**src/rtl/countdown_mmss.sv**
```systemverilog
// countdown_mmss -- four-digit BCD MM:SS countdown (99:59 .. 00:00) for
// irrigation watering durations. Decrements once per 1 Hz tick while in RUN,
// pulses done on reaching 00:00, and flags rejected presets.
//
// Ports:
//   clock       system clock, rising edge
//   reset       asynchronous active-high reset
//   load        load preset_min/preset_sec (IDLE, PAUSED, EXPIRED only)
//   preset_min  BCD minutes preset {tens, units}
//   preset_sec  BCD seconds preset {tens, units}
//   start       start/resume request (level sampled)
//   stop        pause request (level sampled)
//   tick        one-clock-wide 1 Hz enable
//   min_bcd     current minutes, BCD
//   sec_bcd     current seconds, BCD
//   running     high while in RUN
//   done        one-cycle pulse on reaching 00:00 from RUN
//   preset_err  one-cycle pulse when a load was rejected

// One BCD digit of the borrow chain: decrements when borrow_in is set,
// wrapping to `wrap` at zero and passing the borrow on to the next digit.
module bcd_digit_dec (
    input  logic [3:0] digit,
    input  logic [3:0] wrap,
    input  logic       borrow_in,
    output logic [3:0] next_digit,
    output logic       borrow_out
);
    assign borrow_out = borrow_in && (digit == 4'd0);
    assign next_digit = !borrow_in       ? digit :
                        (digit == 4'd0)  ? wrap  : digit - 4'd1;
endmodule

module countdown_mmss (
    input  logic       clock,
    input  logic       reset,
    input  logic       load,
    input  logic [7:0] preset_min,
    input  logic [7:0] preset_sec,
    input  logic       start,
    input  logic       stop,
    input  logic       tick,
    output logic [7:0] min_bcd,
    output logic [7:0] sec_bcd,
    output logic       running,
    output logic       done,
    output logic       preset_err
);
    typedef enum logic [1:0] {IDLE, RUN, PAUSED, EXPIRED} state_t;

    localparam int NUM_DIG = 4;
    // Digit order: [0] sec units, [1] sec tens, [2] min units, [3] min tens.
    // Minutes tens wraps to 0, i.e. it stops there.
    localparam logic [NUM_DIG-1:0][3:0] WRAP = {4'd0, 4'd9, 4'd5, 4'd9};

    state_t                    state;
    logic [NUM_DIG-1:0][3:0]   digits;
    logic [NUM_DIG-1:0][3:0]   dec_digits;
    logic [NUM_DIG:0]          borrow;
    logic                      dec_zero;
    logic                      cnt_zero;
    logic                      preset_ok;

    assign borrow[0] = 1'b1;

    genvar g;
    generate
        for (g = 0; g < NUM_DIG; g++) begin : g_dig
            bcd_digit_dec u_dig (
                .digit      (digits[g]),
                .wrap       (WRAP[g]),
                .borrow_in  (borrow[g]),
                .next_digit (dec_digits[g]),
                .borrow_out (borrow[g+1])
            );
        end
    endgenerate

    assign dec_zero = (dec_digits == '0);
    assign cnt_zero = (digits == '0);

    // Every nibble a decimal digit, and seconds tens at most 5.
    assign preset_ok = (preset_min[7:4] <= 4'd9) && (preset_min[3:0] <= 4'd9) &&
                       (preset_sec[7:4] <= 4'd5) && (preset_sec[3:0] <= 4'd9);

    assign min_bcd = digits[3:2];
    assign sec_bcd = digits[1:0];

    always_ff @(posedge clock or posedge reset) begin
        if (reset) begin
            state      <= IDLE;
            digits     <= '0;
            running    <= 1'b0;
            done       <= 1'b0;
            preset_err <= 1'b0;
        end else begin
            done       <= 1'b0;
            preset_err <= 1'b0;
            case (state)
                RUN: begin
                    // load and start have no effect while counting.
                    if (stop) begin
                        state   <= PAUSED;
                        running <= 1'b0;
                    end else if (tick && !borrow[NUM_DIG]) begin
                        // borrow out of the top digit means 00:00; never
                        // decrement past it.
                        digits <= dec_digits;
                        if (dec_zero) begin
                            state   <= EXPIRED;
                            running <= 1'b0;
                            done    <= 1'b1;
                        end
                    end
                end
                default: begin
                    // stop outranks everything below it even where it has
                    // no effect of its own.
                    if (stop) begin
                        state <= state;
                    end else if (load) begin
                        if (preset_ok) begin
                            digits <= {preset_min, preset_sec};
                            if (state == EXPIRED) state <= IDLE;
                        end else begin
                            preset_err <= 1'b1;
                        end
                    end else if (start && state != EXPIRED && !cnt_zero) begin
                        state   <= RUN;
                        running <= 1'b1;
                    end
                end
            endcase
        end
    end
endmodule
```
**config.mk**
```make
export PLATFORM = ihp-sg13g2
export DESIGN_NAME = countdown_mmss
export DESIGN_NICKNAME = d
export VERILOG_FILES = /design/src/rtl/countdown_mmss.sv
export SDC_FILE = /design/constraint.sdc
export NUM_CORES = 1
export LEC_CHECK = 0
export BUFFER_PORTS_ARGS = -buffer_cell sg13g2_buf_2
export CAP_MARGIN = 10
export CORE_MARGIN = 20
export CORE_UTILIZATION = 30
export DETAILED_ROUTE_END_ITERATION = 10
export PLACE_DENSITY = 0.61
export SLEW_MARGIN = 25
export SYNTH_ARGS = -nofsm -noshare
export SYNTH_HDL_FRONTEND = slang
export SYNTH_SLANG_ARGS = --single-unit
```
**constraint.sdc**
```tcl
create_clock -name clock -period 1.2 [get_ports clock]
set_clock_uncertainty 0.15 [all_clocks]
set_input_delay 0.12 -clock clock [delete_from_list [all_inputs] [get_ports clock]]
set_output_delay 0.12 -clock clock [all_outputs]
set_load 0.005 [all_outputs]
```
# Word level (Yosys, flattened, before mapping)
# Cells that the tools add are included.
[classes] order_cmp=4 n_shift=0 muxes=37 n_mul=0 n_reduce_logical=24 add_sub_neg=4 n_eq_ne=10 div_mod_pow=0 bitwise_logic=1
[op_table] cell="16-bit two-way mux" n=6
[op_table] cell="16-bit logical NOT" n=2
[op_table] cell="4-bit two-way mux" n=7
[op_table] cell="2-bit two-way mux" n=9
[op_table] cell="4-bit logical NOT" n=4
[op_table] cell="4-bit by 1-bit subtractor with 4-bit output, second input constant" n=4
[op_table] cell="1-bit two-way mux" n=15
[op_table] cell="4-bit <= comparator, second input constant" n=3
[op_table] cell="1-bit logical AND" n=9
[op_table] cell="3-bit by 1-bit != test with 1-bit output, second input constant" n=2
[op_table] cell="3-bit != test, second input constant" n=2
[op_table] cell="6-bit AND reduction" n=1
[op_table] cell="2-bit nonzero test" n=3
[op_table] cell="5-bit AND reduction" n=1
[op_table] cell="4-bit by 3-bit <= comparator with 1-bit output, second input constant" n=1
[op_table] cell="2-bit by 1-bit != test with 1-bit output, second input constant" n=2
[op_table] cell="2-bit != test, second input constant" n=2
[op_table] cell="4-bit AND reduction" n=1
[op_table] cell="3-bit nonzero test" n=1
[op_table] cell="2-bit by 1-bit == test with 1-bit output, second input constant" n=1
[op_table] cell="2-bit == test, second input constant" n=1
[op_table] cell="1-bit logical NOT" n=2
[op_table] cell="1-bit NOT" n=1
[totals] latchBits=0 elab_cells=88 output_inout_bits=19 memories=0 ff_bits=21 ram_bits=0 rom_bits=0 input_bits=22

# Logic depth before layout (Yosys ltp)
# Gate-level depths: netlist (run 1).
[depth] ltp_word=9 ltp_mapped=7

# Modules after synthesis
# A second synthesis (run 1) with hierarchy kept.
[unflattened] cells_unflattened=191 hier_area_um2=2640.0
[modules_own_cells] module="countdown_mmss" area_per_inst_um2=1994.0 instances=1 cells_per_inst=131
[modules_own_cells] module="bcd_digit_dec" area_per_inst_um2=161.5 instances=4 cells_per_inst=15

# Worst setup path before layout (run 1)
# OpenSTA, ideal clock, no wires.
[synth_path] kind="reg-to-reg" startpoint="reg digits, in the netlist sec_bcd[0]" endpoint="reg digits, in the netlist min_bcd[4]" path_slack_ns=-0.088 setup_ns=0.117 stages_incl_launch_ff=7 arrival_ns=1.021 cell_sequence="dfrbpq_1 or4_1 buf_4 nor4_2 nand3_1 a221oi_1 a21o_1"
[synth_via] elab_chain_len=8 word_cells_on_any_way=12 classes_between="eq/ne (1); mux (4); reduce/logical (7)"
[synth_lines] element="start, declared" line="57" text="logic [NUM_DIG-1:0][3:0] digits;"
[synth_lines] element="start signal, assigned" line="108" text="digits <= dec_digits;"
[synth_lines] element="start signal, assigned" line="123" text="digits <= {preset_min, preset_sec};"
[synth_lines] element="4-bit logical NOT (*)" line="29" text="assign borrow_out = borrow_in && (digit == 4'd0);"
[synth_lines] element="1-bit logical AND (*) (2 in a row)" line="29"
[synth_lines] element="1-bit logical AND" line="29"
[synth_lines] element="1-bit logical NOT" line="105" text="end else if (tick && !borrow[NUM_DIG]) begin"
[synth_lines] element="1-bit logical AND" line="105"
[synth_lines] element="2-bit != test (no source line)"
[synth_lines] element="4-bit AND reduction (no source line)"
# Mark *: on every way between the ends. The rest lies on a longest branch, timed or not. The select of a mux whose other input is x is not followed.
# A chain may end at the register's enable or synchronous reset.

# Worst setup path in the final report (run 1)
[layout_path] startpoint="reg digits, in the netlist sec_bcd[1]" endpoint="reg digits, in the netlist sec_bcd[2]"
[layout_via] elab_chain_len=8 word_cells_on_any_way=13 classes_between="add/sub (1); eq/ne (1); mux (4); reduce/logical (7)"
[layout_lines] element="parallel branches: the longest is 8 deep, another holds 4-bit by 1-bit subtractor with 4-bit output"
# Several ways; the timed one is not identified. The select of a mux whose other input is x is not followed.

==> summary by stage, run 1 <==
Yosys
The proportion of synthesized chip area in sequential cells is 38.5%. The number of nets handed over by synthesis was 210. The synthesis-stage register bit count is 21. For this run, the number of Yosys warnings is 1. The parity-gate share of the synthesized area counting xor and xnor cells is 1.09%. By area, the combinational part of the netlist is dominated by simple AND/OR/NAND/NOR gates.

The synthesized netlist devotes 23.6% of its cell area to compound gates. The number of different library cells in the post-synthesis netlist is 31. The average cell area after synthesis is 14.2 µm². The synthesized netlist occupies a cell area of 0.00267 mm². Summing the areas of all and, or, nand and nor instances in the mapped netlist gives 29.4% of the synthesized area.

In the synthesized netlist, the number of instances is 188. The portion of synthesized area spent on multiplexers is 0.678%. The most common flop cell mapped by yosys is dfrbpq_1.

GRT
After global routing the overflow that remains totals 0. The pin count of the biggest net entering global routing is 9. The initial antenna violation count is 0. The first global-routing pass estimated 10.9 mm of wire. The number of global-route vias before repair is 1779.

The global-route usage over all layers is 5.45%.

Floorplan
The width of the chip is 134 µm. The number of top-level pins is 41. The die extent in y is 134 µm. The flow inserted 0 tap cells. The number of rows created at floorplan is 24. The die covers 0.0181 mm².

For this configuration, the core starts out at a cell density of 31.3%. The placeable core region is 0.00853 mm².

Setup path
The startpoint identified for the worst register-to-register timing path is sec_bcd[1]$_DFFE_PP0P_. For the worst setup path, the data required time is 1.13 ns. Data arrives at the worst endpoint at 1.27 ns.

Of all nets on the critical path, the largest fanout is 8. Across all register-to-register paths, the minimum setup slack is -0.14 ns. The worst setup path is captured at a flop. Counting cells, the worst reg-to-reg path comes to 7. The worst setup path is launched from a flop. In this run the critical register-to-register path is captured at sec_bcd[2]$_DFFE_PP0P_.

The worst setup path category is flop to flop.

Place
The total cell area at the placement stage is 0.00353 mm². After legalization and detailed placement, the total HPWL measured 5.93 mm. The setup slack after placement is -0.105 ns.

During placement, the flow inserted port buffers numbering 40. The final weighted congestion of routability-driven global placement is 0.513.

Clocking
The number of buffers created by CTS is 5. The H-tree was split into 2 levels. The clock tree from TritonCTS is done. Counting every sink on the clock net gives 21. The maximum clock insertion buffer count is 2. Clock-pin slew was measured on the worst setup and hold paths at 0.05 ns. Clock latency on the worst-skew pair, taken at its later pin, is 0.19 ns. The cell chosen for the clock root is buf_4.

Pwr
The maximum vdd drop is 6.94 mV. For this design the static power due to leakage is 312 nW. For this design the ratio of total power to cell area is 926 mW/mm².

Detailed routing
The average vias per placed instance is 5.75. In this run, the number of DRC markers left after iteration 0 of detailed routing was 90. The amount of wire on Metal3 after detailed routing is 3.32 mm. The count of unresolved DRC violations after routing is 0.

The Metal2 routed wirelength after detailed routing is 3.67 mm. Detailed routing placed a total of 149 µm of wire on Metal4. After detailed routing, the average wire length per cell comes to 23.2 µm. The via count is 1771. Wires add up to 7.14 mm. The first detailed-routing pass took 4 iterations. The detail route stage leaves a number of antenna-violating nets equal to 0.

Min path
The worst min-delay path startpoint is preset_min[7]. The number of cells on the worst hold path is 4. The worst hold path terminates at min_bcd[7]$_DFFE_PP0P_.

The path class of the lowest-slack min-delay path is primary input to flop.

Timing
The max-fanout violation count is 0. The worst path in the final design needs a cycle of 1.34 ns, including I/O delays and setup. The period utilization is 112%.

Setup repair after global routing could not meet its margin everywhere. The final number of hold-violating endpoints is 0. The worst hold slack after final layout is 0.0255 ns.

The summed negative setup slack over all endpoints is -1.93 ns. After layout, the worst setup slack is -0.139 ns. The worst pin sits at a relative slew slack of 92.0%.

The max-slew violation total from the final report is 0. Setup violations remaining at the end of the flow were counted as 20. The transition time at the pin with the least slew margin is 0.199 ns.

The highest clock rate is 0.747 GHz.

Finish
The utilization after layout is 44.3%. The area growth from synthesis to layout is 41.5%. 0 antenna diodes ended up in the layout. In the final design database the tool counted 329 nets.

Summing all non-filler instances in the final layout gives an area of 0.00378 mm². The fraction of final layout cells sized beyond drive strength 1 is 31.2%. The layout has 547 filler cells.

Status
The final reports fail on setup timing. The run finished, with violations left.

Flow run
The count of maximum capacitance violations is 0.
==> cells in the final DEF, fill, tap and decap left out, types with 3 or more instances in the layout <==
cell      synthesis  final
dfrbpq_2          0     10
nor3_1            7      6
a221oi_1          3      3
nor4_2            5      8
a22oi_1           3      3
buf_1             4     58
dfrbpq_1         21     11
nand2_1          13     13
nor2_1            9      9
inv_1            11     14
a21o_1            4      4
and2_1            4      4
nand3_1          10     10
nand4_1           3      3
a21oi_1          12      9
buf_4             5     11
buf_2             2     57
nand2b_1          4      4
or4_1             5      5
nor2b_1           3      3
a21oi_2           1      4
o21ai_1          42     42
==> synth_stat cells (all sizes together) (3+ instances only) <==
library cell	count	area [µm²]
dfrbpq	21	1030
a21o	4	50.8
a22oi	3	32.5
nor2b	3	27.2
nand2b	4	36.3
a21oi	13	123
nor3	7	63.5
a221oi	3	43.5
buf	11	120
o21ai	42	381
or4	5	72.6
inv	11	59.9
nand4	3	32.7
nand2	15	116
nand3	10	90.7
nor4	10	163
nor2	10	76.2
and2	4	36.3
==> through the flow <==
stage	power (mW)	cells
floorplan	2.32	188
global placement	3.03	291
detailed placement	3.03	291
CTS	3.42	306
global route	3.72	308
finish	3.50	308
==> repair_timing <==
item                       CTS  global route
hold endpoints to repair     1             0
pin swaps                   12             9
setup buffers                6             2
setup endpoints to repair   20            20
hold buffers                 1             0
resized for setup           11            10
==> where the power goes <==
part / internal (mW) / switching, mW
combinational: 0.758 / 0.882
sequential: 1.36 / 0.165
clock: 0.161 / 0.175
total: 2.28 / 1.22
==> final cells by class <==
class	instances	area (µm²)	area share, %
timing repair buffer	123	1070	28.2
clock buffer	5	72.6	1.92
multi-input combinational	145	1520	40.2
clock inverter	3	16.3	0.432
inverter	11	59.9	1.58
sequential	21	1050	27.7
==> critical path, stage by stage (launching register included) <==
cell      delay [ns]
dfrbpq_2        0.20
nor4_2          0.20
nand4_1         0.16
buf_4           0.12
buf_2           0.12
nor2_2          0.10
nor3_1          0.06
a21o_1          0.11
==> kinds of logic (layout without fill, tap and decap cells) <==
group,Yosys count,in the layout
XOR/XNOR,2,2
multiplexers,1,1
AO/OA/AOI/OAI,65,65
buffers and inverters,22,142
flip-flops,21,21
AND/OR/NAND/NOR,77,77
==> per-layer routing <==
layer	global-route usage [%]	up-vias	part of all wire, %
Metal2	13.1	791	51
Metal3	9.08	43	47
Metal5	0	-	0
Metal1	-	937	-
Metal4	0.0797	0	2.1
==> state kept, by name, summed over array words and instances (netlist names) <==
register / flops
min_bcd: 8
running: 1
sec_bcd: 8
preset_err: 1
state: 2
done: 1
==> worst max-delay path by stage <==
stage                            from                     end
3_5_place_dp   sec_bcd[5]$_DFFE_PP0P_  min_bcd[6]$_DFFE_PP0P_
2_1_floorplan  sec_bcd[0]$_DFFE_PP0P_  min_bcd[4]$_DFFE_PP0P_
4_1_cts        sec_bcd[0]$_DFFE_PP0P_  min_bcd[5]$_DFFE_PP0P_
3_3_place_gp   sec_bcd[7]$_DFFE_PP0P_  min_bcd[2]$_DFFE_PP0P_
5_1_grt        sec_bcd[1]$_DFFE_PP0P_  min_bcd[3]$_DFFE_PP0P_
6_report       sec_bcd[1]$_DFFE_PP0P_  sec_bcd[2]$_DFFE_PP0P_
Power figures use the tool's default switching activity.
==> run 2, diff against run 1 <==
Settings changed: RECOVER_POWER set to 50, SKIP_LAST_GASP set to 1.
==> run 2 against run 1 <==
Effect of this change: the flow still finishes with violations (setup timing); flip-flop and latch count unchanged; sequential power about the same; first-iteration DRC count up 7.8%; global-route usage about the same; worst hold slack about the same; largest power group unchanged.
==> summary by stage, run 2 (same netlist as run 1, synthesis figures left out) <==
Status
Result of the run: complete, but fails checks (unchanged). Failing checks: setup timing (unchanged).

Finish
The utilization after layout is 44.2% (was 44.3%). The area growth from synthesis to layout was 40.9% (was 41.5%). Most used cells in the layout excluding fill and tap cells: buf_1, buf_2, o21ai_1 (unchanged). The leading cell type in the layout, fill and taps excluded is buf_1 (unchanged).

The net count of the finished layout is 329 (unchanged). The count of placed standard cells in the final layout, fillers left out is 308 (unchanged). The antenna diode instance count is 0 (unchanged). The fraction of final layout cells sized beyond drive strength 1 is 29.2% (was 31.2%).

Clocking
The clock tree from TritonCTS is done (unchanged). The cell chosen for the clock root is buf_4 (unchanged). The maximum clock insertion buffer count was 2 (unchanged). The number of buffers created by CTS is 5 (unchanged). The post-CTS clock slew at the launch and capture registers of the worst setup and hold paths was 0.05 ns (about the same). The count of H-tree levels built during CTS is 2 (unchanged). The sink count of the clock tree came to 21 (unchanged). The clock latency on the worst-skew pair is 0.20 ns (was 0.19 ns).

Floorplan
The number of rows created at floorplan is 24 (unchanged). The placeable core region is 0.00853 mm² (unchanged). The die footprint was 0.0181 mm² (unchanged). The well-tap cell count is 0 (unchanged). The number of top-level pins is 41 (unchanged). The die extent in y came to 134 µm (unchanged). The starting density of the core was 31.3% (unchanged).

The width of the chip was 134 µm (unchanged).

Pwr
The maximum vdd drop is 6.80 mV (was 6.94 mV). The total power consumption of the routed design is 3.48 mW (was 3.50 mW). The power per standard cell area was 923 mW/mm² (was 926 mW/mm²). The static power due to leakage came to 312 nW (about the same).

Place
The number of instances in the placed design is 291 (unchanged). The final weighted congestion of routability-driven global placement is 0.513 (unchanged). The placed wire-length estimate came to 5.93 mm (unchanged). The number of buffers added on ports is 40 (unchanged). The setup slack after placement is -0.105 ns (unchanged).

GRT
The total congestion overflow is 0 (unchanged). The global-route usage over all layers was 5.46% (was 5.45%). The first-pass GRT wire length is 11.0 mm (was 10.9 mm).

The pin count of the biggest net entering global routing was 9 (unchanged). The initial antenna violation count is 0 (unchanged). The number of global-route vias before repair is 1793 (was 1779).

Setup path
The delay of the slowest critical-path stage came to 0.26 ns (was 0.20 ns). The required time at the worst-slack endpoint is 1.13 ns (about the same). Cell-by-cell listing of the critical path: or4_1 > nor4_2 > nand3_1 > a221oi_1 > a21o_1 (was nor4_2 > nand4_1 > buf_4 > buf_2 > nor2_2 > nor3_1 > a21o_1). The worst setup path category is flop to flop (unchanged). The largest fanout on the critical path is 3 (was 8). The standard cell with the maximum stage delay on the critical path was or4_1 (was dfrbpq_2). The endpoint arrival time on the critical path was 1.26 ns (was 1.27 ns). The category of the worst setup path capture point is a flop (unchanged). The category of cells accounting for the largest share of critical-path delay is simple AND/OR/NAND/NOR gates (unchanged). The startpoint type of the worst setup path is a flop (unchanged). The number of buffers and inverters on the critical path is 0 (was 2).

Detailed routing
The residual antenna-violating net count after detailed routing is 0 (unchanged). The number of detailed-routing iterations run before antenna repair came to 4 (unchanged). The amount of wire on Metal3 after detailed routing is 3.34 mm (was 3.32 mm). The via count is 1774 (was 1771).

The total length of routed Metal4 wires is 311 µm (was 149 µm). The wire length per cell is 23.0 µm (was 23.2 µm). The Metal2 routed wirelength after detailed routing is 3.45 mm (was 3.67 mm). The total detailed-routing wirelength is 7.09 mm (was 7.14 mm). The count of unresolved DRC violations after routing was 0 (unchanged).

The average vias per placed instance is 5.76 (was 5.75). The number of design-rule violations left by the first detailed-router iteration is 97 (was 90).

Min path
The path class of the lowest-slack min-delay path was primary input to flop (unchanged).

Timing
The relative max-transition margin is 90.1% (was 92.0%). The minimum clock period after layout is 1.33 ns (was 1.34 ns). The worst setup margin was -0.132 ns (was -0.139 ns). The max-slew violation total from the final report is 0 (unchanged). The worst hold slack after final layout is 0.0252 ns (was 0.0255 ns). The transition time at the pin with the least slew margin is 0.249 ns (was 0.199 ns).

The highest clock rate was 0.751 GHz (was 0.747 GHz). The final number of hold-violating endpoints came to 0 (unchanged). The max-fanout violation count is 0 (unchanged).

Unrepaired setup endpoints after global routing: true (unchanged). The final-report setup violation count is 20 (unchanged). The period utilization is 111% (was 112%).

Flow run
The count of maximum capacitance violations is 0 (unchanged).
run 2: cell types whose count changed in the layout (fill, tap and decap cells not counted):
cell      delta
buf_1        +4
buf_2        -4
a21oi_1      +1
dfrbpq_2     -1
a21oi_2      -1
dfrbpq_1     +1
run 2: final timing paths:
kind / start / end / slack [ns] / cells past startpoint
min in group asynchronous: reset / sec_bcd[6]$_DFFE_PP0P_ / 0.10 / 2
min: preset_min[7] / min_bcd[7]$_DFFE_PP0P_ / 0.03 / 4
min reg2reg: running$_DFFE_PP0P_ / running$_DFFE_PP0P_ / 0.20 / 2
max in group asynchronous: reset / min_bcd[0]$_DFFE_PP0P_ / 0.47 / 3
max: sec_bcd[0]$_DFFE_PP0P_ / min_bcd[4]$_DFFE_PP0P_ / -0.13 / 5
max reg2reg: sec_bcd[0]$_DFFE_PP0P_ / min_bcd[4]$_DFFE_PP0P_ / -0.13 / 5
run 2: repair_timing:
item / CTS / global route
pin swaps: 10 / 11
hold buffers: 1 / 0
setup buffers: 6 / 2
setup endpoints to repair: 20 / 20
endpoints found under the hold margin: 1 / 0
cloned: 0 / 0
gates resized for setup: 9 / 8
run 2: worst min-delay path, cell delays in order:
cell and delay (ns):
buf_2 0.06, buf_1 0.06, nand2_1 0.04, o21ai_1 0.05
run 2: power by group:
part           switching [mW]  total (mW)  internal (mW)
registers               0.163        1.52           1.36
clock network           0.174       0.335          0.161
logic                   0.869        1.62          0.749
total                    1.21        3.48           2.27
run 2: metrics by stage:
stage          TNS, ns  area, µm²
3_3_place_gp     -1.56       3530
6_report         -2.02       3770
2_1_floorplan   -0.230       2700
5_1_grt          -3.11       3770
3_5_place_dp     -1.57       3530
4_1_cts          -1.56       3710
run 2: area by class of cell:
| type | instances | area, µm² |
|---|---|---|
| Inverter | 11 | 59.9 |
| Sequential cell | 21 | 1050 |
| Fill cell | 551 | 4770 |
| Clock buffer | 5 | 72.6 |
| Clock inverter | 3 | 16.3 |
| Timing Repair Buffer | 123 | 1060 |
| Multi-Input combinational cell | 145 | 1520 |
run 2: metal layers:
layer   share of wire [%]  up-vias  track usage [%]
Metal5                  0        -                0
Metal1                  -      936                -
Metal3                 47       61             9.12
Metal4                4.4        0            0.159
Metal2                 49      777             13.1
